File: src/rtl/vga_timing_pkg.sv
`default_nettype none
// ---------------------------------------------------------------------------
// vga_timing_pkg : 640x480 timing constants and receiver state encoding
// Revision: 1.0
// ---------------------------------------------------------------------------
package vga_timing_pkg;

    localparam int c_H_ACTIVE = 640;
    localparam int c_V_ACTIVE = 480;
    localparam int c_H_TOTAL  = 800;
    localparam int c_V_TOTAL  = 525;

    typedef enum logic [1:0] {
        SEARCH  = 2'd0,
        ACQUIRE = 2'd1,
        LOCKED  = 2'd2
    } rx_state_t;

endpackage
`default_nettype wire

File: src/rtl/vga_edge_detect.sv
`default_nettype none
// ---------------------------------------------------------------------------
// vga_edge_detect : input register with rise/fall pulses against its history
// Revision: 1.0
// ---------------------------------------------------------------------------
module vga_edge_detect (
    input  logic iCLK,
    input  logic iRST_n,
    input  logic iD,
    output logic oQ,
    output logic oRise,
    output logic oFall
);

    logic r_q;
    logic r_qPrev;

    always_ff @(posedge iCLK or negedge iRST_n) begin
        if (!iRST_n) begin
            r_q     <= 1'b0;
            r_qPrev <= 1'b0;
        end else begin
            r_q     <= iD;
            r_qPrev <= r_q;
        end
    end

    assign oQ    = r_q;
    assign oRise = r_q & ~r_qPrev;
    assign oFall = ~r_q & r_qPrev;

endmodule
`default_nettype wire

File: src/rtl/vga_sync_receiver.sv
`default_nettype none
// ---------------------------------------------------------------------------
// vga_sync_receiver : recovers pixel position, measures geometry, locks, probes
// Revision: 1.0
// ---------------------------------------------------------------------------
module vga_sync_receiver
    import vga_timing_pkg::*;
#(
    parameter int H_ACTIVE    = c_H_ACTIVE,
    parameter int V_ACTIVE    = c_V_ACTIVE,
    parameter int H_TOTAL     = c_H_TOTAL,
    parameter int LOCK_FRAMES = 2
) (
    input  logic        iVGA_CLK,
    input  logic        iRST_n,
    input  logic        iHS,
    input  logic        iVS,
    input  logic        iBLANK_n,
    input  logic [3:0]  iVGA_R,
    input  logic [3:0]  iVGA_G,
    input  logic [3:0]  iVGA_B,
    input  logic [10:0] iPROBE_X,
    input  logic [9:0]  iPROBE_Y,
    output logic [10:0] oXPOS,
    output logic [9:0]  oYPOS,
    output logic        oPIX_VALID,
    output logic        oLOCKED,
    output logic [10:0] oLINE_LEN,
    output logic [9:0]  oFRAME_LINES,
    output logic [11:0] oPROBE_RGB,
    output logic        oPROBE_STB,
    output logic        oERR
);

    localparam logic [10:0] c_X_MAX  = 11'h7FF;
    localparam logic [9:0]  c_Y_MAX  = 10'h3FF;
    localparam logic [11:0] c_HS_MAX = 12'hFFF;

    logic w_hsQ, w_hsRise, w_hsFall;
    logic w_vsQ, w_vsRise, w_vsFall;
    logic w_blank, w_blankRise, w_blankFall;
    logic w_unused;

    vga_edge_detect u_hsEdge (
        .iCLK(iVGA_CLK), .iRST_n(iRST_n), .iD(iHS),
        .oQ(w_hsQ), .oRise(w_hsRise), .oFall(w_hsFall)
    );
    vga_edge_detect u_vsEdge (
        .iCLK(iVGA_CLK), .iRST_n(iRST_n), .iD(iVS),
        .oQ(w_vsQ), .oRise(w_vsRise), .oFall(w_vsFall)
    );
    vga_edge_detect u_blankEdge (
        .iCLK(iVGA_CLK), .iRST_n(iRST_n), .iD(iBLANK_n),
        .oQ(w_blank), .oRise(w_blankRise), .oFall(w_blankFall)
    );

    assign w_unused = w_hsQ ^ w_hsRise ^ w_vsQ ^ w_vsRise;

    logic [11:0] r_rgb;
    logic [10:0] r_probeX;
    logic [9:0]  r_probeY;
    logic [10:0] r_x;
    logic [9:0]  r_y;
    logic        r_pixValid;
    logic [11:0] r_hsCnt;
    logic        r_hsArmed;
    logic [10:0] r_lastLineLen;
    logic        r_lineErr;
    logic        r_frameBad;
    logic        r_err;
    logic [10:0] r_lineLen;
    logic [9:0]  r_frameLines;
    logic [11:0] r_probeRgb;
    logic        r_probeStb;
    logic [3:0]  r_goodCnt;
    rx_state_t   r_state;

    logic [11:0] w_xInc;
    logic [10:0] w_xNext;
    logic [10:0] w_lineLenNow;
    logic        w_xOver;
    logic        w_lineBad;
    logic [12:0] w_hsPeriod;
    logic        w_hsBad;
    logic        w_frameGood;
    logic [4:0]  w_goodInc;
    logic        w_probeHit;
    rx_state_t   w_stateNext;
    logic [3:0]  w_goodNext;
    logic        w_enterAcq;
    logic        w_errSet;

    // x+1 is one bit wider so a saturated 2047-wide line still compares correctly
    assign w_xInc       = {1'b0, r_x} + 12'd1;
    assign w_lineLenNow = (r_x == c_X_MAX) ? c_X_MAX : w_xInc[10:0];

    always_comb begin
        w_xNext = r_x;
        if (w_blankRise)
            w_xNext = '0;
        else if (w_blank && (r_x != c_X_MAX))
            w_xNext = w_xInc[10:0];
    end

    assign w_xOver     = w_blank && !w_blankRise && (w_xNext >= 11'(H_ACTIVE));
    assign w_lineBad   = w_blankFall && (w_xInc != 12'(H_ACTIVE));
    assign w_hsPeriod  = {1'b0, r_hsCnt} + 13'd1;
    assign w_hsBad     = w_hsFall && r_hsArmed && (w_hsPeriod != 13'(H_TOTAL));
    assign w_frameGood = !(r_frameBad || r_lineErr || w_lineBad || w_hsBad || w_xOver)
                         && (r_y == 10'(V_ACTIVE));
    assign w_goodInc   = {1'b0, r_goodCnt} + 5'd1;
    assign w_probeHit  = (r_state == LOCKED) && w_blank
                         && (w_xNext == r_probeX) && (r_y == r_probeY)
                         && (r_probeX < 11'(H_ACTIVE)) && (r_probeY < 10'(V_ACTIVE));

    always_comb begin
        w_stateNext = r_state;
        w_goodNext  = r_goodCnt;
        w_enterAcq  = 1'b0;
        w_errSet    = 1'b0;
        if (w_vsFall) begin
            case (r_state)
                SEARCH: begin
                    w_stateNext = ACQUIRE;
                    w_goodNext  = '0;
                    w_enterAcq  = 1'b1;
                end
                ACQUIRE: begin
                    if (!w_frameGood) begin
                        w_goodNext = '0;
                    end else if (w_goodInc >= 5'(LOCK_FRAMES)) begin
                        w_stateNext = LOCKED;
                        w_goodNext  = '0;
                    end else begin
                        w_goodNext = w_goodInc[3:0];
                    end
                end
                LOCKED: begin
                    if (!w_frameGood) begin
                        w_stateNext = ACQUIRE;
                        w_goodNext  = '0;
                        w_enterAcq  = 1'b1;
                        w_errSet    = 1'b1;
                    end
                end
                default: w_stateNext = SEARCH;
            endcase
        end
    end

    always_ff @(posedge iVGA_CLK or negedge iRST_n) begin
        if (!iRST_n) begin
            r_state   <= SEARCH;
            r_goodCnt <= '0;
        end else begin
            r_state   <= w_stateNext;
            r_goodCnt <= w_goodNext;
        end
    end

    always_ff @(posedge iVGA_CLK or negedge iRST_n) begin
        if (!iRST_n) begin
            r_rgb         <= '0;
            r_probeX      <= '0;
            r_probeY      <= '0;
            r_x           <= '0;
            r_y           <= '0;
            r_pixValid    <= 1'b0;
            r_hsCnt       <= '0;
            r_hsArmed     <= 1'b0;
            r_lastLineLen <= '0;
            r_lineErr     <= 1'b0;
            r_frameBad    <= 1'b0;
            r_err         <= 1'b0;
            r_lineLen     <= '0;
            r_frameLines  <= '0;
            r_probeRgb    <= '0;
            r_probeStb    <= 1'b0;
        end else begin
            r_rgb      <= {iVGA_R, iVGA_G, iVGA_B};
            r_probeX   <= iPROBE_X;
            r_probeY   <= iPROBE_Y;
            r_x        <= w_xNext;
            r_pixValid <= w_blank;

            if (w_vsFall)
                r_y <= '0;
            else if (w_blankFall && (r_y != c_Y_MAX))
                r_y <= r_y + 10'd1;

            if (w_hsFall)
                r_hsCnt <= '0;
            else if (r_hsCnt != c_HS_MAX)
                r_hsCnt <= r_hsCnt + 12'd1;

            // The first HS period after (re)entering ACQUIRE may straddle a discontinuity
            if (w_enterAcq)
                r_hsArmed <= 1'b0;
            else if (w_hsFall)
                r_hsArmed <= 1'b1;

            if (w_blankFall)
                r_lastLineLen <= w_lineLenNow;

            if (w_vsFall) begin
                r_lineErr    <= 1'b0;
                r_frameBad   <= 1'b0;
                r_frameLines <= r_y;
                r_lineLen    <= w_blankFall ? w_lineLenNow : r_lastLineLen;
            end else begin
                if (w_xOver)
                    r_lineErr <= 1'b1;
                if (w_lineBad || w_hsBad)
                    r_frameBad <= 1'b1;
            end

            if (w_errSet)
                r_err <= 1'b1;

            r_probeStb <= w_probeHit;
            if (w_probeHit)
                r_probeRgb <= r_rgb;
        end
    end

    assign oXPOS        = r_x;
    assign oYPOS        = r_y;
    assign oPIX_VALID   = r_pixValid;
    assign oLOCKED      = (r_state == LOCKED);
    assign oLINE_LEN    = r_lineLen;
    assign oFRAME_LINES = r_frameLines;
    assign oPROBE_RGB   = r_probeRgb;
    assign oPROBE_STB   = r_probeStb;
    assign oERR         = r_err;

endmodule
`default_nettype wire

File: config.mk
export PLATFORM = asap7
export DESIGN_NAME = vga_sync_receiver
export DESIGN_NICKNAME = d
export VERILOG_FILES = /design/src/rtl/vga_timing_pkg.sv /design/src/rtl/vga_edge_detect.sv /design/src/rtl/vga_sync_receiver.sv
export SDC_FILE = /design/constraint.sdc
export NUM_CORES = 1
export LEC_CHECK = 0
export BUFFER_PORTS_ARGS = -buffer_cell BUFx2_ASAP7_75t_R
export CAP_MARGIN = 25
export CORE_MARGIN = 1.2
export CORE_UTILIZATION = 40
export CORNER = TC
export CTS_BUF_LIST = BUFx8_ASAP7_75t_R
export DETAILED_ROUTE_END_ITERATION = 16
export GPL_TIMING_DRIVEN = 1
export HOLD_SLACK_MARGIN = 8.0
export PLACE_DENSITY = 0.63
export SYNTH_ARGS = -nofsm -noshare
export SYNTH_HDL_FRONTEND = slang
export SYNTH_SLANG_ARGS = --single-unit
File: constraint.sdc
# times in ps, capacitances in fF
create_clock -name iVGA_CLK -period 930 [get_ports iVGA_CLK]
set_clock_uncertainty 10 [all_clocks]
set_input_delay 186 -clock iVGA_CLK [delete_from_list [all_inputs] [get_ports iVGA_CLK]]
set_output_delay 186 -clock iVGA_CLK [all_outputs]
set_load 1 [all_outputs]
==> results of run 1 <==
[layer usage]
metal | track usage (%) | share of wire, % | vias to the layer above
M1 | - | - | 2164
M2 | 17.5 | 39 | 3381
M3 | 13.8 | 49 | 335
M4 | 2.01 | 7.4 | 71
M5 | 2.85 | 4.1 | 0
M6 | 0 | 0 | 0
M7 | 0 | 0 | -
[power breakdown]
part	internal [uW]	total (uW)	switching, uW
clock network	77.1	140	62.8
registers	127	136	8.45
logic	25.4	53.0	27.6
total	230	329	98.9
[worst paths after layout]
check | start | endpoint | slack, ps | depth (start not counted)
max in group asynchronous | iRST_n | r_rgb[4] | 582 | 3
min reg2reg | r_lastLineLen[3] | r_lastLineLen[3] | 44 | 1
min in group asynchronous | iRST_n | oLINE_LEN[2] | 134 | 1
max | oXPOS[3] | oPROBE_RGB[3] | 427 | 7
min | r_lastLineLen[3] | r_lastLineLen[3] | 44 | 1
max reg2reg | oXPOS[3] | oPROBE_RGB[3] | 427 | 7
[flip-flops by register name (all words and copies together) (netlist names), 2 cells and up]
signal / count
oYPOS: 10
r_probeX: 11
r_hsCnt: 12
r_lastLineLen: 11
oFRAME_LINES: 10
oXPOS: 11
oPROBE_RGB: 12
r_probeY: 10
oLINE_LEN: 11
r_rgb: 12
r_state: 2
[worst max-delay path, stage by stage, from the launching register on]
cell and delay, ps:
DFFASRHQNx1 84, OR5x1 107, OR5x1 71, OA211x2 49
XNOR2x1 27, NOR3x1 18, AND5x1 74, OA21x2 37
[metrics by stage]
step	setup slack [ps]	hold WS [ps]
finish	427	44.3
global route	417	45.6
CTS	432	44.6
detailed placement	436	45.0
global placement	444	45.0
floorplan	493	43.1
[placed cells by master (no fill, tap or decap), types with 14 or more instances in the layout]
master and instances:
OR4x1 14, OR3x1 32, XNOR2x2 18, AO21x1 24, TIEHIx1 124, DFFASRHQNx1 124, BUFx8 20, BUFx2 94
OA21x2 39, OR5x1 23, INVx1 94, AND2x2 23, NAND2x1 20
[logic make-up (layout without fill, tap and decap cells)]
family,after synthesis,in the layout,share of synthesized area [%]
buffers and inverters,121,221,7.32
DFF,124,124,53.9
other,1,124,0.0501
xor gates and xnor gates,25,25,4.63
AOI/OAI and AO/OA,115,115,15.3
and+or+nand+nor,165,165,18.8
[cell type report]
class | count | area [um^2] | area share [%]
flip-flops and latches | 124 | 47.0 | 44.6
multi-input cells | 305 | 33.8 | 32.1
repair buffers | 97 | 7.46 | 7.09
tie cells | 124 | 5.42 | 5.15
inverters | 93 | 4.07 | 3.86
clock buffers | 20 | 3.50 | 3.32
well taps | 108 | 3.15 | 2.99
clock inverters | 11 | 0.846 | 0.803
==> run summary, run 1 <==
OUTCOME
--------------------------------------------------------------------------------
Run status                                                          finished clean

SETUP PATH
--------------------------------------------------------------------------------
CP Data Arrival Time                                                      537 ps
Required time of the critical path                                        963 ps
Sort of element at the end of the critical path                         register
Critical path start-end classification                              register to register
Max Fanout on Critical Path                                                   16
Setup crit start kind                                                   register

FINAL LAYOUT
--------------------------------------------------------------------------------
Layout net count                                                             800
Fin cells                                                                    882
Layout overhead on the synthesized area                                    20.7%
Summed area of non-filler cells in the final layout                     105 um^2
Fillers                                                                    1,117
Fraction of the core area covered by cells at the end of the flow          49.2%
Total inserted antenna cells                                                   0
Fraction of final layout cells with drive strength greater than 1          31.0%

CLOCK TREE
--------------------------------------------------------------------------------
TritonCTS clock tree                                                       built
Max clock buf depth                                                            2
Count of hold-fix buffers inserted at cts                                      0
Library cell used as clock root buffer                                     BUFx8
CTS sink count                                                               124
Buffer count from post-CTS setup fixing                                        0
Worst-path clk slew                                                        15 ps
Post_cts resized                                                               0
CTS buffer count                                                              17
Worst skew pair latency                                                    62 ps
Total number of H-tree levels                                                  4

ROUTING
--------------------------------------------------------------------------------
DR vias/cell                                                                6.75
Final routed wirelength across all metal layers                          1770 um
Length of routed M3 wiring                                                870 um
WL M2                                                                     690 um
DRC violation count after routing                                              0
Vias after detailed routing                                                5,951
Initial DRT Pass Iterations                                                    4
Mean routed wirelength per cell                                          2.00 um
M4 wire length                                                            131 um
Initial DRC Count                                                            169
Number of nets still failing antenna checks after routing                      0

STA
--------------------------------------------------------------------------------
Fmax                                                                    1990 MHz
Number of pins exceeding their max-slew limit in the final report              0
Total Neg Setup Slack                                                       0 ps
Hold Violations, Final                                                         0
Fin crit period                                                           503 ps
RSZ-0062 raised after global routing                                       false
Fraction of the cycle the final worst path needs                           54.1%
Endpoints failing setup                                                        0
Worst Max-Slew Pin Slew                                                   196 ps
Worst slew slack as a fraction of its limit                                38.9%

LOGIC SYNTHESIS
--------------------------------------------------------------------------------
Dominant cell by count in the synthesized netlist                    DFFASRHQNx1
Total of flip-flops plus latches after synthesis                             124
Cell count after synthesis                                                   551
Syn_area_per_cell                                                     0.158 um^2
Top-area cell type share of the netlist area                               53.9%
Sequential-to-total area share from yosys stat                             53.9%
Largest cells by area after synthesis                               DFFASRHQNx1, INVx1, OA21x2, XNOR2x2, OR3x1
Count of warnings emitted by yosys                                             1
Leading post-synthesis cells by instance count                      DFFASRHQNx1, INVx1, OA21x2
Number of distinct library cells after synthesis                              35
Cell accounting for the most synthesized area                        DFFASRHQNx1
Asr flop ratio synth                                                        100%
Netlist Area Pre-Place                                                 87.3 um^2
Dominant register cell in the synthesized netlist                    DFFASRHQNx1

MIN PATH
--------------------------------------------------------------------------------
Worst Hold Class                                                    register to register

FLOORPLAN
--------------------------------------------------------------------------------
Die extent in y                                                          17.2 um
Number of cell rows                                                           54
Initial Utilization                                                        40.7%
Width of the die                                                         17.2 um
Area of the placeable core                                              214 um^2
Top Ports                                                                     96
Area of the die                                                         295 um^2

GLOBAL ROUTE
--------------------------------------------------------------------------------
Vias in the first global route                                             5,381
First-pass GRT wire length                                               2830 um
Total global routing track utilization                                     7.33%
Residual overflow from global routing                                          0
Largest net degree at the start of global routing                             74

POWER
--------------------------------------------------------------------------------
Maximum resistive drop on vdd                                          0.00111 V
Leakage Power                                                          0.0707 uW
Power Total                                                               329 uW
Power per unit of standard cell area                                3120 nW/um^2

PLACE
--------------------------------------------------------------------------------
Count of placed standard cells including taps                                850
GPL Wtd Cong                                                               0.558
Detailed Place HPWL                                                      1290 um
DP Area                                                                 101 um^2
Quantity of I/O buffers inserted on ports                                     95

RUN
--------------------------------------------------------------------------------
Max cap viols                                                                  0

Note: power is estimated with default switching activity, not from simulation.
==> run 2, diff against run 1 <==
--- a/config.mk
+++ b/config.mk
@@ -5,6 +5,7 @@
 export SDC_FILE = /design/constraint.sdc
 export NUM_CORES = 1
 export LEC_CHECK = 0
+export ABC_AREA = 1
 export BUFFER_PORTS_ARGS = -buffer_cell BUFx2_ASAP7_75t_R
 export CAP_MARGIN = 25
 export CORE_MARGIN = 1.2
@@ -14,7 +15,7 @@
 export DETAILED_ROUTE_END_ITERATION = 16
 export GPL_TIMING_DRIVEN = 1
 export HOLD_SLACK_MARGIN = 8.0
-export PLACE_DENSITY = 0.63
+export PLACE_DENSITY = 0.62
 export SYNTH_ARGS = -nofsm -noshare
 export SYNTH_HDL_FRONTEND = slang
 export SYNTH_SLANG_ARGS = --single-unit
==> constraint.sdc (replaced) <==
# times in ps, capacitances in fF
create_clock -name iVGA_CLK -period 480 [get_ports iVGA_CLK]
set_clock_uncertainty 10 [all_clocks]
set_input_delay 96 -clock iVGA_CLK [delete_from_list [all_inputs] [get_ports iVGA_CLK]]
set_output_delay 96 -clock iVGA_CLK [all_outputs]
set_load 1 [all_outputs]
==> run 2 against run 1 <==
  * Flip-flop and latch count unchanged
  * Synthesized cell count rose by 17%
  * Non-clock buffer count increased by 7
  * Routed wire length up 5.1%
  * Sequential share of layout area fell by 3.4 points
  * Critical path depth grew 6
  * Cell count rose by 13%
  * Clock-buffer cell count fell by 3
  * Maximum frequency is 14% higher
  * Via count is 2.8% higher
  * Power is 120% higher
  * Highest routed layer unchanged
==> run summary, run 2 <==
FINAL LAYOUT
--------------------------------------------------------------------------------
Fin cells                                                                  1,000
Commonest cells after routing, fill and taps aside                  INVx1, DFFASRHQNx1, TIEHIx1
Fraction of final layout cells with drive strength greater than 1          24.2%
Total inserted antenna cells                                                   0
Layout net count                                                             915
Summed area of non-filler cells in the final layout                     114 um^2
Layout overhead on the synthesized area                                    20.4%
Most common library cell in the layout ignoring fill and taps              INVx1
Fillers                                                                    1,278

SETUP PATH
--------------------------------------------------------------------------------
Cell-by-cell trace of the critical path                             NOR2x2 -> NAND2x2 -> NOR2x2 -> AOI21x1 -> BUFx3 -> OAI21x1 -> AOI21x1 -> OA21x2 -> NAND2x1 -> NOR3x2 -> BUFx3 -> NAND3x1 -> NAND2x2
Critical path start-end classification                              register to register
Sort of element at the end of the critical path                         register
CP peak stage delay                                                        77 ps
Setup crit start kind                                                   register
Required time of the critical path                                        515 ps
CP Data Arrival Time                                                      477 ps
Standard cell with the maximum stage delay on the critical path      DFFASRHQNx1
Max Fanout on Critical Path                                                   12

ROUTING
--------------------------------------------------------------------------------
Number of nets still failing antenna checks after routing                      0
DRC violation count after routing                                              0
Length of routed M3 wiring                                                937 um
Initial DRT Pass Iterations                                                    3
Final routed wirelength across all metal layers                          1860 um
DR vias/cell                                                                6.12
Mean routed wirelength per cell                                          1.86 um
Vias after detailed routing                                                6,120
Initial DRC Count                                                            137
M4 wire length                                                            122 um
WL M2                                                                     744 um

FLOORPLAN
--------------------------------------------------------------------------------
Initial Utilization                                                        40.9%
Area of the placeable core                                              231 um^2
Die extent in y                                                          17.8 um
Top Ports                                                                     96
Width of the die                                                         17.8 um
Number of cell rows                                                           56
Area of the die                                                         316 um^2

GLOBAL ROUTE
--------------------------------------------------------------------------------
First-pass GRT wire length                                               2980 um
Largest net degree at the start of global routing                             90
Residual overflow from global routing                                          0
M2 Usage GRT                                                               16.5%
M3 routing resource usage after global routing                             15.0%
Vias in the first global route                                             5,855
Total global routing track utilization                                     7.31%
Global-route layer with the greatest usage                                    M2
M4 layer usage reported by global route                                    2.37%

LOGIC SYNTHESIS
--------------------------------------------------------------------------------
Cell count after synthesis                                                   644
Dominant cell by count in the synthesized netlist                          INVx1
Leading post-synthesis cells by instance count                      INVx1, DFFASRHQNx1, NOR2x1
Asr flop ratio synth                                                        100%
Total of flip-flops plus latches after synthesis                             124
Dominant register cell in the synthesized netlist                    DFFASRHQNx1
Netlist Area Pre-Place                                                 94.6 um^2
Sequential-to-total area share from yosys stat                             49.7%
Syn_area_per_cell                                                     0.147 um^2
Number of distinct library cells after synthesis                              37
Count of warnings emitted by yosys                                             1
Largest cells by area after synthesis                               DFFASRHQNx1, NOR2x1, INVx1, NAND2x1, AO21x1
Cell accounting for the most synthesized area                        DFFASRHQNx1
Top-area cell type share of the netlist area                               49.7%

STA
--------------------------------------------------------------------------------
Worst slew slack as a fraction of its limit                                56.3%
Number of pins exceeding their max-slew limit in the final report              0
Hold Violations, Final                                                         0
Endpoints failing setup                                                        0
Fin crit period                                                           442 ps
Worst Max-Slew Pin Slew                                                   140 ps
Total Neg Setup Slack                                                       0 ps
Fmax                                                                    2260 MHz
RSZ-0062 raised after global routing                                       false
Worst hold slack                                                         19.4 ps
Fraction of the cycle the final worst path needs                           92.0%

CLOCK TREE
--------------------------------------------------------------------------------
CTS buffer count                                                              17
Buffer count from post-CTS setup fixing                                        0
Max clock buf depth                                                            2
Total number of H-tree levels                                                  4
Worst-path clk slew                                                        20 ps
Library cell used as clock root buffer                                     BUFx8
Worst skew pair latency                                                    66 ps
TritonCTS clock tree                                                       built
CTS sink count                                                               124
Count of hold-fix buffers inserted at cts                                      0
Post_cts resized                                                               0

OUTCOME
--------------------------------------------------------------------------------
Run status                                                          finished clean

MIN PATH
--------------------------------------------------------------------------------
Worst Hold Class                                                    input pin to register

PLACE
--------------------------------------------------------------------------------
Quantity of I/O buffers inserted on ports                                     95
Count of placed standard cells including taps                                970
Detailed Place HPWL                                                      1430 um
DP Area                                                                 110 um^2
GPL Wtd Cong                                                               0.542

POWER
--------------------------------------------------------------------------------
Maximum resistive drop on vdd                                          0.00319 V
Power per unit of standard cell area                                6340 nW/um^2
Leakage Power                                                          0.0738 uW

RUN
--------------------------------------------------------------------------------
Max cap viols                                                                  0

==> run 2: changes by cell type in the layout (fill, tap and decap cells not counted), sizes merged, moves of 23 or more <==
| cell | delta |
|---|---|
| AOI21 | +23 |
| OR5 | -23 |
| NAND2 | +35 |
| INV | +44 |
| NOR2 | +74 |
| OR3 | -24 |
==> run 2: area by class of cell <==
type / count / area (um^2) / area share (%)
inverters: 135 / 6.12 / 5.38
clock buffers: 17 / 2.97 / 2.61
clock inverters: 13 / 1.18 / 1.04
well taps: 112 / 3.27 / 2.87
tie cells: 124 / 5.42 / 4.76
flip-flops and latches: 124 / 47.0 / 41.3
multi-input cells: 371 / 40.0 / 35.2
repair buffers: 104 / 7.84 / 6.89
==> run 2: cell families after synthesis <==
family          synth area share, %
compound gates                 15.1
buf+inv                        7.91
xor+xnor                       3.76
other cells                  0.0463
flops                          49.7
simple gates                   23.4
==> run 2: path summary, 6_finish.rpt <==
path                            slack, ps         from          endpoint  depth (start not counted)
worst max-delay path                   38     oXPOS[0]     oPROBE_RGB[5]                         13
worst min-delay path                   19  iPROBE_Y[4]       r_probeY[4]                          1
worst max register to register         38     oXPOS[0]     oPROBE_RGB[5]                         13
worst min register to register         40  u_vsEdge.oQ  u_vsEdge.r_qPrev                          1
max in group asynchronous             311       iRST_n   oFRAME_LINES[3]                          2
min in group asynchronous              33       iRST_n     oPROBE_RGB[5]                          1
==> run 2: metrics by stage <==
stage / setup WS [ps] / util (%) / total power [uW]
global placement: 47.6 / 47.5 / 462
finish: 38.5 / 49.3 / 722
CTS: 43.0 / 49.3 / 728
floorplan: 56.3 / - / 418
global route: 24.6 / 49.3 / 747
detailed placement: 42.0 / 47.5 / 462
==> run 2: layer usage <==
| metal | vias to the layer above | share of wire, % |
|---|---|---|
| M7 | - | 0 |
| M3 | 253 | 51 |
| M6 | 0 | 0 |
| M4 | 51 | 6.6 |
| M2 | 3466 | 40 |
| M5 | 0 | 2.7 |
| M1 | 2350 | - |
==> run 2: critical path, delay by kind of cell, from the launching register on <==
family	cells	cell delay [ps]
compound gates	4	96
buf+inv	2	79
flops	1	77
simple gates	7	151
==> run 2: report_power, final <==
group	internal [uW]	leakage [uW]	switching (uW)
Combinational	72.3	0.0479	97.4
Clock	134	0.00547	133
Sequential	261	0.0205	24.5
==> run 3, diff against run 2 <==
--- a/config.mk
+++ b/config.mk
@@ -15,7 +15,7 @@
 export DETAILED_ROUTE_END_ITERATION = 16
 export GPL_TIMING_DRIVEN = 1
 export HOLD_SLACK_MARGIN = 8.0
-export PLACE_DENSITY = 0.62
+export PLACE_DENSITY = 0.59
 export SYNTH_ARGS = -nofsm -noshare
 export SYNTH_HDL_FRONTEND = slang
 export SYNTH_SLANG_ARGS = --single-unit
==> run 3 against run 2 <==
  * Worst setup slack got worse by 13 ps
  * Critical path type unchanged
  * Non-clock buffer count up 5
  * Routed wire length fell by 4.9%
  * First-iteration DRC count down 51%
  * Largest cell class unchanged
  * Sequential power is essentially flat
  * Highest routed layer unchanged
  * Via count decreased by 1.1%
  * Critical path depth is 1 higher
  * Sequential share of layout area is 0.29 points lower
  * Clock power about the same
  * Critical endpoint is now oPROBE_RGB[4]
  * Register-to-register slack worse by 13 ps
  * Cell area grew 0.72%
  * Power is 0.19% higher
==> run summary, run 3 (synthesis gave the netlist of run 2 again) <==
FINAL LAYOUT
--------------------------------------------------------------------------------
Fraction of final layout cells with drive strength greater than 1          24.7%
Commonest cells after routing, fill and taps aside                  INVx1, DFFASRHQNx1, TIEHIx1
Area used by multi-input combinational logic                           40.0 um^2
Fillers                                                                    1,271
Layout overhead on the synthesized area                                    21.3%
Most common library cell in the layout ignoring fill and taps              INVx1
Total inserted antenna cells                                                   0
Layout net count                                                             920
Area occupied by registers                                             47.0 um^2

OUTCOME
--------------------------------------------------------------------------------
Run status                                                          finished clean

STA
--------------------------------------------------------------------------------
Fraction of the cycle the final worst path needs                           94.7%
Worst Max-Slew Pin Slew                                                   157 ps
Number of pins exceeding their max-slew limit in the final report              0
Total Neg Setup Slack                                                       0 ps
Endpoints failing setup                                                        0
Worst hold slack                                                         22.5 ps
Worst slew slack as a fraction of its limit                                51.0%
Fin crit period                                                           455 ps
Fmax                                                                    2200 MHz
Hold Violations, Final                                                         0
RSZ-0062 raised after global routing                                       false

PLACE
--------------------------------------------------------------------------------
Detailed Place HPWL                                                      1390 um
Quantity of I/O buffers inserted on ports                                     95
GPL Wtd Cong                                                               0.555

ROUTING
--------------------------------------------------------------------------------
Mean routed wirelength per cell                                          1.75 um
Number of nets still failing antenna checks after routing                      0
Vias after detailed routing                                                6,052
Initial DRT Pass Iterations                                                    4
Final routed wirelength across all metal layers                          1770 um
Initial DRC Count                                                             67
DRC violation count after routing                                              0
DR vias/cell                                                                6.01

SETUP PATH
--------------------------------------------------------------------------------
Sort of element at the end of the critical path                         register
Launching point of the worst reg2reg path                               oXPOS[0]
Critical path start-end classification                              register to register
Max Fanout on Critical Path                                                   12
Required time of the critical path                                        513 ps
CP Data Arrival Time                                                      488 ps
Start point of the critical path                                        oXPOS[0]
Critical path capture point                                         oPROBE_RGB[4]
Worst r2r path cells                                                          14
Setup crit start kind                                                   register
Terminus of the critical flop-to-flop path                          oPROBE_RGB[4]
Setup slack on the worst flop-to-flop path                                 25 ps

FLOORPLAN
--------------------------------------------------------------------------------
Die extent in y                                                          17.8 um
Area of the die                                                         316 um^2
Initial Utilization                                                        40.9%
Width of the die                                                         17.8 um
Number of cell rows                                                           56
Top Ports                                                                     96
Area of the placeable core                                              231 um^2

CLOCK TREE
--------------------------------------------------------------------------------
Post_cts resized                                                               0
Total number of H-tree levels                                                  4
Max clock buf depth                                                            2
Worst-path clk slew                                                        17 ps
CTS buffer count                                                              17
CTS sink count                                                               124
Library cell used as clock root buffer                                     BUFx8
TritonCTS clock tree                                                       built
Buffer count from post-CTS setup fixing                                        0
Count of hold-fix buffers inserted at cts                                      0
Worst skew pair latency                                                    63 ps

POWER
--------------------------------------------------------------------------------
Power per unit of standard cell area                                6310 nW/um^2
Power Total                                                               724 uW
Maximum resistive drop on vdd                                          0.00239 V
Leakage Power                                                          0.0747 uW

GLOBAL ROUTE
--------------------------------------------------------------------------------
Vias in the first global route                                             5,564
Residual overflow from global routing                                          0
Total global routing track utilization                                     6.98%
Largest net degree at the start of global routing                             54
First-pass GRT wire length                                               2840 um

RUN
--------------------------------------------------------------------------------
Max cap viols                                                                  0

MIN PATH
--------------------------------------------------------------------------------
Worst Hold Class                                                    input pin to register

## run 3: changes by cell type in the layout (fill, tap and decap cells not counted), sizes merged
cell,change
CKINVDC,+1
BUF,+6
## run 3: worst min-delay path by stage
stage / start / to / depth (start not counted)
after floorplan: u_hsEdge.oQ / u_hsEdge.r_qPrev / 1
after global placement: u_vsEdge.oQ / u_vsEdge.r_qPrev / 1
after detailed placement: u_hsEdge.oQ / u_hsEdge.r_qPrev / 1
after CTS: iPROBE_Y[7] / r_probeY[7] / 1
after global routing: iPROBE_Y[1] / r_probeY[1] / 1
final: iPROBE_Y[4] / r_probeY[4] / 1
## run 3: cell type report
class | count | share of cell area, %
repair buffers | 109 | 7.22
multi-input cells | 371 | 34.9
flip-flops and latches | 124 | 41.0
clock inverters | 14 | 1.20
inverters | 135 | 5.35
well taps | 112 | 2.85
tie cells | 124 | 4.73
clock buffers | 18 | 2.75
## run 3: worst max-delay path, cell delays in order, from the launching register on
cell and delay (ps):
DFFASRHQNx1 78, NOR2x2 31, NAND2x2 25, NOR2x2 22, AOI21x1 24, BUFx3 35, OAI21x1 15, AOI21x1 27
XNOR2x1 28, NOR2x1 14, NAND2x1 20, NOR2x2 28, INVx3 36, OAI21x1 21, NAND2x2 12
## run 3: where the power goes
part	switching [uW]	internal, uW
combinational	96.7	72.7
sequential	23.7	262
clock	130	139
total	250	474
## run 3: layer usage
metal | routed length [um] | track usage, % | up-vias
M2 | 726 | 16.3 | 3377
M5 | 48 | 2.11 | 0
M6 | 0 | 0 | 0
M3 | 854 | 13.6 | 260
M1 | - | - | 2361
M4 | 134 | 2.31 | 54
M7 | 0 | 0 | -
## run 3: metrics by stage
stage	setup slack [ps]	std cells	utilization [%]	instance area [um^2]
after floorplan	56.3	767	-	99.9
after global placement	24.4	975	47.7	110
after detailed placement	16.8	975	47.7	110
after CTS	16.5	1007	49.6	115
after global routing	3.65	1007	49.6	115
final	25.3	1007	49.6	115
